**src/rtl/acc_wb_sequencer.sv**
```systemverilog
// Accumulator write-back sequencer: takes one decoded instruction at a time through
// execute, the data-memory handshake and write-back, then signals retirement.
module acc_wb_sequencer #(
    parameter int MEM_TIMEOUT = 15,
    parameter int CNT_W       = 16
) (
    input  logic             Clk,
    input  logic             Reset,
    input  logic             instr_valid,
    output logic             instr_ready,
    input  logic [2:0]       op_class,
    input  logic             mem_ack,
    output logic             mem_req,
    output logic             mem_we,
    output logic [2:0]       acc_sel,
    output logic             acc_we,
    output logic             instr_done,
    output logic             halted,
    output logic             mem_err,
    output logic [CNT_W-1:0] retired_cnt
);
    localparam int              TO_W     = $clog2(MEM_TIMEOUT + 1);
    localparam logic [TO_W-1:0] TO_LAST  = TO_W'(MEM_TIMEOUT - 1);
    localparam logic [2:0]      SEL_NONE = 3'b111;
    localparam logic [2:0]      SEL_MEM  = 3'b100;
    localparam logic [2:0]      OP_REG_MAX = 3'd3;
    localparam logic [2:0]      OP_LOAD  = 3'd4;
    localparam logic [2:0]      OP_STORE = 3'd5;
    localparam logic [2:0]      OP_NOP   = 3'd6;
    localparam logic [2:0]      OP_HALT  = 3'd7;

    typedef enum logic [2:0] {IDLE, EXEC, MEM_WAIT, WB, HALT} state_t;

    state_t           r_state;
    logic [2:0]       r_op;
    logic [TO_W-1:0]  r_tmo;
    logic [2:0]       r_acc_sel;
    logic             r_acc_we;
    logic             r_mem_req;
    logic             r_mem_we;
    logic             r_done;
    logic             r_halted;
    logic             r_err;
    logic [CNT_W-1:0] r_retired;

    // Outputs are loaded on the edge that enters the state they belong to, so the
    // write/retire pulses line up with EXEC and WB without any input-to-output path.
    always_ff @(posedge Clk) begin
        if (Reset) begin
            r_state   <= IDLE;
            r_op      <= '0;
            r_tmo     <= '0;
            r_acc_sel <= SEL_NONE;
            r_acc_we  <= 1'b0;
            r_mem_req <= 1'b0;
            r_mem_we  <= 1'b0;
            r_done    <= 1'b0;
            r_halted  <= 1'b0;
            r_err     <= 1'b0;
            r_retired <= '0;
        end else begin
            r_acc_sel <= SEL_NONE;
            r_acc_we  <= 1'b0;
            r_done    <= 1'b0;
            if (r_done) begin
                r_retired <= r_retired + CNT_W'(1);
            end

            unique case (r_state)
                IDLE: begin
                    if (instr_valid) begin
                        r_op    <= op_class;
                        r_state <= EXEC;
                        if (op_class <= OP_REG_MAX) begin
                            r_acc_sel <= op_class;
                            r_acc_we  <= 1'b1;
                            r_done    <= 1'b1;
                        end else if (op_class == OP_NOP || op_class == OP_HALT) begin
                            r_done <= 1'b1;
                        end
                    end
                end
                EXEC: begin
                    case (r_op)
                        OP_LOAD, OP_STORE: begin
                            r_state   <= MEM_WAIT;
                            r_mem_req <= 1'b1;
                            r_mem_we  <= (r_op == OP_STORE);
                        end
                        OP_HALT: begin
                            r_state  <= HALT;
                            r_halted <= 1'b1;
                        end
                        default: r_state <= IDLE;
                    endcase
                end
                MEM_WAIT: begin
                    r_tmo <= r_tmo + TO_W'(1);
                    // An ack on the last allowed cycle wins over the timeout.
                    if (mem_ack || r_tmo == TO_LAST) begin
                        r_tmo     <= '0;
                        r_mem_req <= 1'b0;
                        r_mem_we  <= 1'b0;
                        r_done    <= 1'b1;
                        if (!mem_ack) begin
                            r_err   <= 1'b1;
                            r_state <= IDLE;
                        end else if (r_op == OP_LOAD) begin
                            r_state   <= WB;
                            r_acc_sel <= SEL_MEM;
                            r_acc_we  <= 1'b1;
                        end else begin
                            r_state <= IDLE;
                        end
                    end
                end
                WB:      r_state <= IDLE;
                HALT:    r_state <= HALT;
                default: r_state <= IDLE;
            endcase
        end
    end

    assign instr_ready = (r_state == IDLE);
    assign mem_req     = r_mem_req;
    assign mem_we      = r_mem_we;
    assign acc_sel     = r_acc_sel;
    assign acc_we      = r_acc_we;
    assign instr_done  = r_done;
    assign halted      = r_halted;
    assign mem_err     = r_err;
    assign retired_cnt = r_retired;
endmodule

```
**config.mk**
```make
export PLATFORM = asap7
export DESIGN_NAME = acc_wb_sequencer
export DESIGN_NICKNAME = d
export VERILOG_FILES = /design/src/rtl/acc_wb_sequencer.sv
export SDC_FILE = /design/constraint.sdc
export NUM_CORES = 1
export LEC_CHECK = 0
export BUFFER_PORTS_ARGS = -buffer_cell BUFx2_ASAP7_75t_R
export CAP_MARGIN = 30
export CELL_PAD_IN_SITES_DETAIL_PLACEMENT = 0
export CELL_PAD_IN_SITES_GLOBAL_PLACEMENT = 1
export CORE_UTILIZATION = 43
export CORNER = TC
export DETAILED_ROUTE_END_ITERATION = 10
export GPL_ROUTABILITY_DRIVEN = 0
export PLACE_DENSITY_LB_ADDON = 0.1
export SLEW_MARGIN = 20
export SYNTH_ARGS = -nofsm -noshare
export SYNTH_HDL_FRONTEND = slang
export SYNTH_SLANG_ARGS = --single-unit
```
**constraint.sdc**
```tcl
# times in ps, capacitances in fF
create_clock -name Clk -period 300 [get_ports Clk]
set_input_delay 15 -clock Clk [delete_from_list [all_inputs] [get_ports Clk]]
set_output_delay 15 -clock Clk [all_outputs]
set_load 2 [all_outputs]
```
==> flow_metrics.env, run 1 <==
export IMPL_synth_nets=184
export IMPL_wire_per_inst_um=1.45
export IMPL_r2r_start="retired_cnt[3]"
export IMPL_dr_wl_m3_um=197
export IMPL_r2r_slack_ps=38
export IMPL_cts_root_buf="BUFx2"
export IMPL_n_antenna_cell=0
export IMPL_drv_cap=0
export IMPL_tightest_slew_ps=151
export IMPL_skew_ps=4.02
export IMPL_cp_max_fo=7
export IMPL_core_um2=50.8
export IMPL_critical_path_endpoint_type="flip-flop"
export IMPL_drtAntennaViolNets=0
export IMPL_criticalPathCategory="reg2reg"
export IMPL_path_clk_slew_ps=28
export IMPL_routed_wl_um=386
export IMPL_path_delay_family="simple AND/OR/NAND/NOR gates"
export IMPL_hold_viol_final=0
export IMPL_critPathMaxStageDelay_ps=75
export IMPL_fin_nets=222
export IMPL_power_leakage_nw=24.8
export IMPL_critical_path_cell_chain="OR5x1, OR4x1, OR3x1, AOI21x1"
export IMPL_synth_area_um2=23.0
export IMPL_synthCells=177
export IMPL_numClockSinks=35
export IMPL_rows=26
export IMPL_grt_max_degree=24
export IMPL_hp_class="in2reg"
export IMPL_synth_xor_area_share_pct=4.88
export IMPL_area_growth_pct=18.0
export IMPL_synth_simple_gate_area_share_pct=23.0
export IMPL_irDropWorstVdd_mv=1.55
export IMPL_cp_endpoint="retired_cnt[12]"
export IMPL_rsz0062_at_grt="no"
export IMPL_synth_top_area_share_pct=44.4
export IMPL_yosysSeqAreaShare_pct=44.4
export IMPL_powerDensity_nw_per_um2=8290
export IMPL_fin_setup_tns_ps=0
export IMPL_firstDrtPassIters=4
export IMPL_crit_cells=4
export IMPL_final_max_slew_violation_count=0
export IMPL_wl_m4_um=23
export IMPL_netlist_cell_type_count=28
export IMPL_worstPathRequired_ps=338
export IMPL_timing_fmax_mhz=3820
export IMPL_port_buffers=32
export IMPL_synthAdderAreaFrac_pct=0
export IMPL_clock_latency_ps=50
export IMPL_io_pins=33
export IMPL_place_inst=254
export IMPL_h_tree_depth=2
export IMPL_period_share_pct=87.3
export IMPL_drc=0
export IMPL_hpwl_um=302
export IMPL_grt_first_pass_wirelength_um=652
export IMPL_min_path_cells=4
export IMPL_synth_warnings=1
export IMPL_min_from="instr_valid"
export IMPL_dr_total_vias=1558
export IMPL_multi_input_area_um2=10.6
export IMPL_overflow=0
export IMPL_worstSetupStartpoint="retired_cnt[3]"
export IMPL_die_w_um=9.31
export IMPL_cts_buffer_depth=2
export IMPL_avgSynthCellArea_um2=0.130
export IMPL_yosys_register_bits=35
export IMPL_synth_compound_area_share_pct=18.3
export IMPL_synth_comb_area_leader="simple AND/OR/NAND/NOR gates"
export IMPL_critPathBufInv=0
export IMPL_layout_min_cycle_time_ps=262
export IMPL_seqCellArea_um2=10.2
export IMPL_synth_top_cell_by_area="DFFHQNx1"
export IMPL_grt_pass1_vias=1492
export IMPL_final_layout_size_suffix_gt1_share_pct=36.9
export IMPL_r2r_end="retired_cnt[12]"
export IMPL_fp_dieH_um=9.31
export IMPL_arrival_ps=300
export IMPL_crit_slowest_cell="OR5x1"
export IMPL_viasPerCell=5.86
export IMPL_drt_initial_drc_count=16
export IMPL_start_util_pct=45.3
export IMPL_synthTopCellsByArea="DFFHQNx1 (44%), INVx1 (6.8%), AND3x1 (4.2%)"
export IMPL_die_area_um2=86.7
export IMPL_fill_cells=267
export IMPL_r2r_cells=4
export IMPL_cts_tree="done"
export IMPL_final_setup_viol_count=0
export IMPL_slew_headroom_pct=52.9
export IMPL_status="complete, no violations"
export IMPL_cts_buffers=5
export IMPL_wl_m2_um=150
export IMPL_layout_cells_non_filler=266
export IMPL_start_kind="flip-flop"
export IMPL_grt_usage_pct=5.86
worst register-to-register path, delay by kind of cell, from the launching register on:
family          cells  stage delay, ps
compound gates      1              14
simple gates        3             172
flops               1              65
Yosys cell counts, drive strengths merged:
cell	number
AND2	7
XOR2	1
AOI21	8
DFFHQN	35
BUF	7
AO21	10
NOR2	3
AO31	2
OR3	8
OAI21	6
AO22	1
OR2	10
OR4	3
NAND2	6
XNOR2	6
INV	36
AO32	1
OA21	3
AND3	12
AND5	2
OA31	1
OR5	4
NOR3	1
OA211	4
through the flow:
stage	power, mW	util, %	hold slack (ps)	area (um^2)	setup WS (ps)
detailed placement	0.169	51.7	42.0	26.3	36.5
finish	0.225	53.4	8.30	27.1	38.2
global route	0.232	53.4	5.14	27.1	26.8
global placement	0.169	51.7	41.0	26.3	40.0
floorplan	0.164	-	21.8	23.0	52.9
CTS	0.227	53.4	7.02	27.1	36.2
report_power, final:
group          switching (mW)  leakage, nW  internal (mW)
clock                  0.0406        0.409         0.0204
combinational          0.0114         16.7        0.00973
sequential            0.00211         7.69          0.141
flip-flops by register name (all words and copies together), names as in the netlist:
signal	cells
retired_cnt	16
r_tmo	4
acc_sel	3
r_op	3
r_state	3
acc_we	1
halted	1
instr_done	1
mem_err	1
mem_req	1
mem_we	1
what timing repair did:
item                      4_1_cts  5_1_grt
setup buffers                   0        0
gates resized for setup         0        0
hold buffers                    6        0
hold endpoints to repair       10        0
cell families (layout without fill, tap and decap cells):
family                    count (synthesis)  in the layout
xor gates and xnor gates                  7              7
AOI/OAI and AO/OA                        36             36
DFF                                      35             35
and+or+nand+nor                          56             56
buffers and inverters                    43             80
layout make-up:
| class | instances | area share (%) |
|---|---|---|
| timing repair buffer | 38 | 10.2 |
| tap | 52 | 5.59 |
| inverter | 36 | 5.80 |
| multi-input combinational | 99 | 39.2 |
| clock buffer | 6 | 1.61 |
| sequential | 35 | 37.6 |
worst min-delay path by stage:
stage | to | slack, ps
after floorplan | r_state[0] | 22
after global placement | r_state[2] | 41
after detailed placement | halted | 42
after CTS | instr_done | 7
after global routing | r_state[0] | 5
final | r_state[0] | 8
routing by layer:
layer,global-route usage [%],vias up,part of all wire (%)
M1,-,652,-
M2,11.7,820,39
M3,11.7,61,51
M4,2.67,25,6.0
M5,2.59,0,3.9
M6,0,0,0
M7,0,-,0
cells in the final DEF (no fill, tap or decap):
master,netlist,final
OA211x2,4,4
OR5x1,4,4
OR4x1,3,3
XOR2x2,1,1
AND5x1,2,2
OA31x2,1,1
OAI21x1,6,6
AO22x1,1,1
AO31x2,2,2
OR2x2,9,9
AND3x1,11,11
AND2x2,6,6
AOI21x1,8,8
OA21x2,3,3
NAND2x1,6,6
NOR2x1,3,3
OR2x4,1,1
OR3x1,8,8
XNOR2x2,6,6
DFFHQNx1,35,35
INVx1,36,36
AND2x4,1,1
AO21x1,10,10
BUFx2,6,44
NOR3x1,1,1
AO32x1,1,1
AND3x2,1,1
Power figures use the tool's default switching activity.
==> inputs of run 2 (changes only) <==
Settings changed: SETUP_SLACK_MARGIN from default to 50.0.
==> run 2 against run 1 <==
Against the previous run:
- wire length is 2.6% higher
- sequential share of layout area fell by 0.62 points
- via count is 2.6% higher
- critical endpoint unchanged
- highest routed layer unchanged
==> flow_metrics.env, run 2 (synthesis results as in run 1) <==
export IMPL_n_antenna_cell=0
export IMPL_min_path_cells=4
export IMPL_crit_slowest_cell="DFFHQNx1"
export IMPL_min_to="r_state[0]"
export IMPL_irDropWorstVdd_mv=1.57
export IMPL_multi_input_area_um2=10.6
export IMPL_worstPathRequired_ps=338
export IMPL_layout_min_cycle_time_ps=244
export IMPL_hpwl_um=302
export IMPL_drv_cap=0
export IMPL_critical_path_cell_chain="OR5x2, OR4x1, OR3x1, AOI21x1"
export IMPL_firstDrtPassIters=4
export IMPL_dr_total_vias=1598
export IMPL_power_leakage_nw=25.9
export IMPL_r2r_start="instr_done"
export IMPL_grt_pass1_vias=1510
export IMPL_r2r_slack_ps=56
export IMPL_hp_class="in2reg"
export IMPL_critPathMaxStageDelay_ps=65
export IMPL_switchingPower_uw=54.6
export IMPL_tightest_slew_ps=151
export IMPL_clock_latency_ps=50
export IMPL_cts_root_buf="BUFx2"
export IMPL_start_util_pct=45.3
export IMPL_status="complete, no violations"
export IMPL_powerDensity_nw_per_um2=8180
export IMPL_port_buffers=32
export IMPL_critPathBufInv=0
export IMPL_arrival_ps=282
export IMPL_drtAntennaViolNets=0
export IMPL_fin_nets=227
export IMPL_fp_dieH_um=9.31
export IMPL_finish_utilization_pct=54.3
export IMPL_largest_reg_flops=16
export IMPL_die_area_um2=86.7
export IMPL_period_share_pct=81.4
export IMPL_seqCellArea_um2=10.2
export IMPL_drt_initial_drc_count=14
export IMPL_min_from="instr_valid"
export IMPL_core_um2=50.8
export IMPL_cp_max_fo=4
export IMPL_critical_path_endpoint_type="flip-flop"
export IMPL_r2r_end="retired_cnt[12]"
export IMPL_numClockSinks=35
export IMPL_h_tree_depth=2
export IMPL_final_setup_viol_count=0
export IMPL_hold_viol_final=0
export IMPL_overflow=0
export IMPL_cts_tree="done"
export IMPL_fin_setup_tns_ps=0
export IMPL_die_w_um=9.31
export IMPL_path_delay_family="simple AND/OR/NAND/NOR gates"
export IMPL_drc=0
export IMPL_power_total_uw=226
export IMPL_final_common_cell="BUFx2"
export IMPL_final_layout_size_suffix_gt1_share_pct=38.8
export IMPL_area_growth_pct=20.0
export IMPL_switching_share_pct=24.2
export IMPL_grt_max_degree=24
export IMPL_r2r_cells=4
export IMPL_start_kind="flip-flop"
export IMPL_grt_usage_pct=5.97
export IMPL_power_frac_clock_pct=27.2
export IMPL_rsz0062_at_grt="yes"
export IMPL_cts_buffers=5
export IMPL_rows=26
export IMPL_seq_power_share_pct=63.3
export IMPL_crit_cells=4
export IMPL_skew_ps=3.56
export IMPL_combinationalPowerShare_pct=9.5
export IMPL_grt_first_pass_wirelength_um=663
export IMPL_io_pins=33
export IMPL_slew_headroom_pct=52.9
export IMPL_path_clk_slew_ps=29
export IMPL_p_int_uw=171
export IMPL_final_max_slew_violation_count=0
export IMPL_viasPerCell=5.90
export IMPL_layout_common_cells="BUFx2 (44), INVx1 (36), DFFHQNx1 (35)"
export IMPL_wire_per_inst_um=1.46
export IMPL_criticalPathCategory="reg2reg"
export IMPL_cts_buffer_depth=2
export IMPL_timing_fmax_mhz=4090
export IMPL_fill_cells=274
export IMPL_routed_wl_um=396
run 2: cell types whose count changed in the layout (fill, tap and decap cells not counted), sizes merged:
cell / delta
BUF: +5
run 2: worst max-delay path by stage:
stage,slack [ps],start,to
final,56,instr_done,retired_cnt[12]
after global routing,47,instr_done,retired_cnt[12]
after CTS,52,retired_cnt[2],retired_cnt[12]
after detailed placement,37,retired_cnt[3],retired_cnt[12]
after global placement,40,retired_cnt[3],retired_cnt[10]
after floorplan,53,retired_cnt[3],retired_cnt[12]
run 2: metal layers:
metal  global-route usage (%)  up-vias  wire (um)
M3                       12.1       74        201
M2                       11.8      837        153
M1                          -      662          -
M7                          0        -          0
M6                          0        0          0
M4                       2.67       25         24
M5                       2.59        0         16
run 2: metrics by stage:
stage	hold WS [ps]	instances	cell area (um^2)	setup slack [ps]
floorplan	21.8	177	23.0	52.9
global placement	41.0	254	26.3	40.0
detailed placement	42.0	254	26.3	36.5
CTS	7.02	269	27.4	51.6
global route	5.14	271	27.6	46.9
finish	8.20	271	27.6	55.7
run 2: repair_timing:
item / 4_1_cts / 5_1_grt
pin swaps: 1 / 0
gates resized for setup: 1 / 0
hold buffers: 6 / 0
endpoints found under the hold margin: 10 / 0
setup endpoints to repair: 4 / 7
setup buffers: 3 / 2
run 2: worst min-delay path: cells and delay by family:
kind / cells / cell delay [ps]
simple gates: 1 / 13
buf+inv: 2 / 38
compound gates: 1 / 9
run 2: power by group through the flow:
stage | Sequential [mW] | Clock (mW) | Combinational [mW]
2_1_floorplan | 0.148 | 0 | 0.0158
3_3_place_gp | 0.149 | 0 | 0.0199
3_5_place_dp | 0.149 | 0 | 0.0201
4_1_cts | 0.143 | 0.0626 | 0.0215
5_1_grt | 0.143 | 0.0665 | 0.0228
6_report | 0.143 | 0.0614 | 0.0215
run 2: cell type report:
cell class,count,area share (%)
multi-input combinational,99,38.6
sequential,35,37.0
tap,52,5.50
clock buffer,6,1.59
timing repair buffer,43,11.6
inverter,36,5.71
==> inputs of run 3 (changes only) <==
Clock period 300 ps to 255 ps, I/O delays scaled along.
==> run 3 against run 2 <==
Against the previous run:
- critical endpoint is now retired_cnt[10]
- die area stayed put
- clock-buffer cell count is 2 higher
- core utilization is 4.6 points higher
- total power is 27% higher
- sequential power is 17% higher
- flip-flop and latch count stayed put
- combinational power is 33% higher
- first-iteration DRC count is 21% higher
- via count is 6.4% higher
- wire length is 4.3% higher
- maximum frequency is 3.8% higher
- clock skew is 1.0 ps higher
==> flow_metrics.env, run 3 (synthesis results as in run 1) <==
export IMPL_status="complete, no violations"
export IMPL_skew_ps=4.61
export IMPL_n_antenna_cell=0
export IMPL_start_util_pct=45.3
export IMPL_cts_tree="done"
export IMPL_crit_slowest_cell="OR5x1"
export IMPL_die_area_um2=86.7
export IMPL_power_total_uw=286
export IMPL_fin_setup_tns_ps=0
export IMPL_grt_max_degree=19
export IMPL_fin_ws_ps=19.7
export IMPL_rows=26
export IMPL_drtAntennaViolNets=0
export IMPL_cts_buffers=5
export IMPL_dpl_cell_area_um2=27.2
export IMPL_powerDensity_nw_per_um2=9570
export IMPL_grt_usage_pct=5.95
export IMPL_start_kind="flip-flop"
export IMPL_largest_reg_flops=16
export IMPL_hpwl_um=313
export IMPL_path_delay_family="simple AND/OR/NAND/NOR gates"
export IMPL_drv_cap=0
export IMPL_wire_per_inst_um=1.41
export IMPL_min_to="instr_done"
export IMPL_area_growth_pct=30.1
export IMPL_dp_slack_ps=19.3
export IMPL_irDropWorstVdd_mv=2.15
export IMPL_r2r_start="retired_cnt[3]"
export IMPL_path_clk_slew_ps=32
export IMPL_r2r_end="retired_cnt[10]"
export IMPL_io_pins=33
export IMPL_worstPathRequired_ps=295
export IMPL_min_path_cells=4
export IMPL_critical_path_endpoint_type="flip-flop"
export IMPL_clock_latency_ps=52
export IMPL_rsz0062_at_grt="yes"
export IMPL_min_from="mem_ack"
export IMPL_hold_viol_final=0
export IMPL_arrival_ps=276
export IMPL_grt_first_pass_wirelength_um=663
export IMPL_core_um2=50.8
export IMPL_tightest_slew_ps=61.4
export IMPL_fin_nets=247
export IMPL_numClockSinks=35
export IMPL_wl_m2_um=175
export IMPL_grt_pass1_vias=1566
export IMPL_r2r_slack_ps=20
export IMPL_finish_utilization_pct=58.9
export IMPL_dr_total_vias=1700
export IMPL_final_setup_viol_count=0
export IMPL_criticalPathCategory="reg2reg"
export IMPL_overflow=0
export IMPL_viasPerCell=5.80
export IMPL_slew_headroom_pct=80.8
export IMPL_drt_initial_drc_count=17
export IMPL_drc=0
export IMPL_final_layout_size_suffix_gt1_share_pct=44.8
export IMPL_die_w_um=9.31
export IMPL_final_area_um2=29.9
export IMPL_period_share_pct=92.3
export IMPL_critPathBufInv=0
export IMPL_cts_root_buf="BUFx2"
export IMPL_wl_m4_um=29
export IMPL_critical_path_cell_chain="OR5x1, OR4x1, XNOR2x2, AND2x4"
export IMPL_hp_class="in2reg"
export IMPL_routed_wl_um=413
export IMPL_r2r_cells=4
export IMPL_layout_common_cells="BUFx2 (44), INVx1 (36), DFFHQNx1 (34)"
export IMPL_layout_cells_non_filler=293
export IMPL_fp_dieH_um=9.31
export IMPL_port_buffers=32
export IMPL_hold_slack_ps=3.12
export IMPL_timing_fmax_mhz=4250
export IMPL_firstDrtPassIters=3
export IMPL_power_leakage_nw=31.0
export IMPL_cp_max_fo=4
export IMPL_layout_min_cycle_time_ps=235
export IMPL_place_inst=264
export IMPL_critPathMaxStageDelay_ps=60
export IMPL_fill_cells=290
export IMPL_final_common_cell="BUFx2"
export IMPL_final_max_slew_violation_count=0
export IMPL_cts_buffer_depth=2
export IMPL_h_tree_depth=2
export IMPL_dr_wl_m3_um=191
run 3: final cells by class:
cell class	instances	area, um^2	share of cell area (%)
multi-input cells	99	10.7	35.9
flip-flops and latches	35	10.2	34.2
repair buffers	63	5.19	17.3
inverters	36	1.57	5.26
well taps	52	1.52	5.07
clock buffers	8	0.671	2.24
run 3: where the power goes:
group	switching, mW	total [mW]	internal [mW]
combinational	0.0147	0.0286	0.0139
clock	0.0524	0.0903	0.0380
sequential	0.00206	0.167	0.165
total	0.0691	0.286	0.217
run 3: repair_timing:
item,in CTS,in global routing
hold buffers,6,0
setup buffers,8,7
cloned,0,0
gates resized for setup,1,5
pin swaps,6,5
hold endpoints to repair,10,0
endpoints found under the setup margin,16,14
run 3: worst max path at each step:
| stage | startpoint | end | slack [ps] | depth (start not counted) |
|---|---|---|---|---|
| floorplan | retired_cnt[3] | retired_cnt[12] | 8 | 5 |
| global placement | retired_cnt[3] | retired_cnt[12] | 23 | 4 |
| detailed placement | retired_cnt[3] | retired_cnt[12] | 19 | 4 |
| CTS | retired_cnt[3] | retired_cnt[12] | 18 | 4 |
| global route | retired_cnt[2] | retired_cnt[14] | 15 | 5 |
| finish | retired_cnt[3] | retired_cnt[10] | 20 | 4 |
run 3: worst reg2reg max path, stage delays in order (launching register included):
cell and delay, ps:
DFFHQNx1 58, OR5x1 60, OR4x1 53, XNOR2x2 35
AND2x4 18
run 3: metal layers:
metal  GRT usage [%]  up-vias  share of wire, %
M4              3.00       22               7.0
M2              12.8      895                42
M6                 0        0                 0
M3              11.3       79                46
M1                 -      704                 -
M7                 0        -                 0
M5              2.15        0               4.4
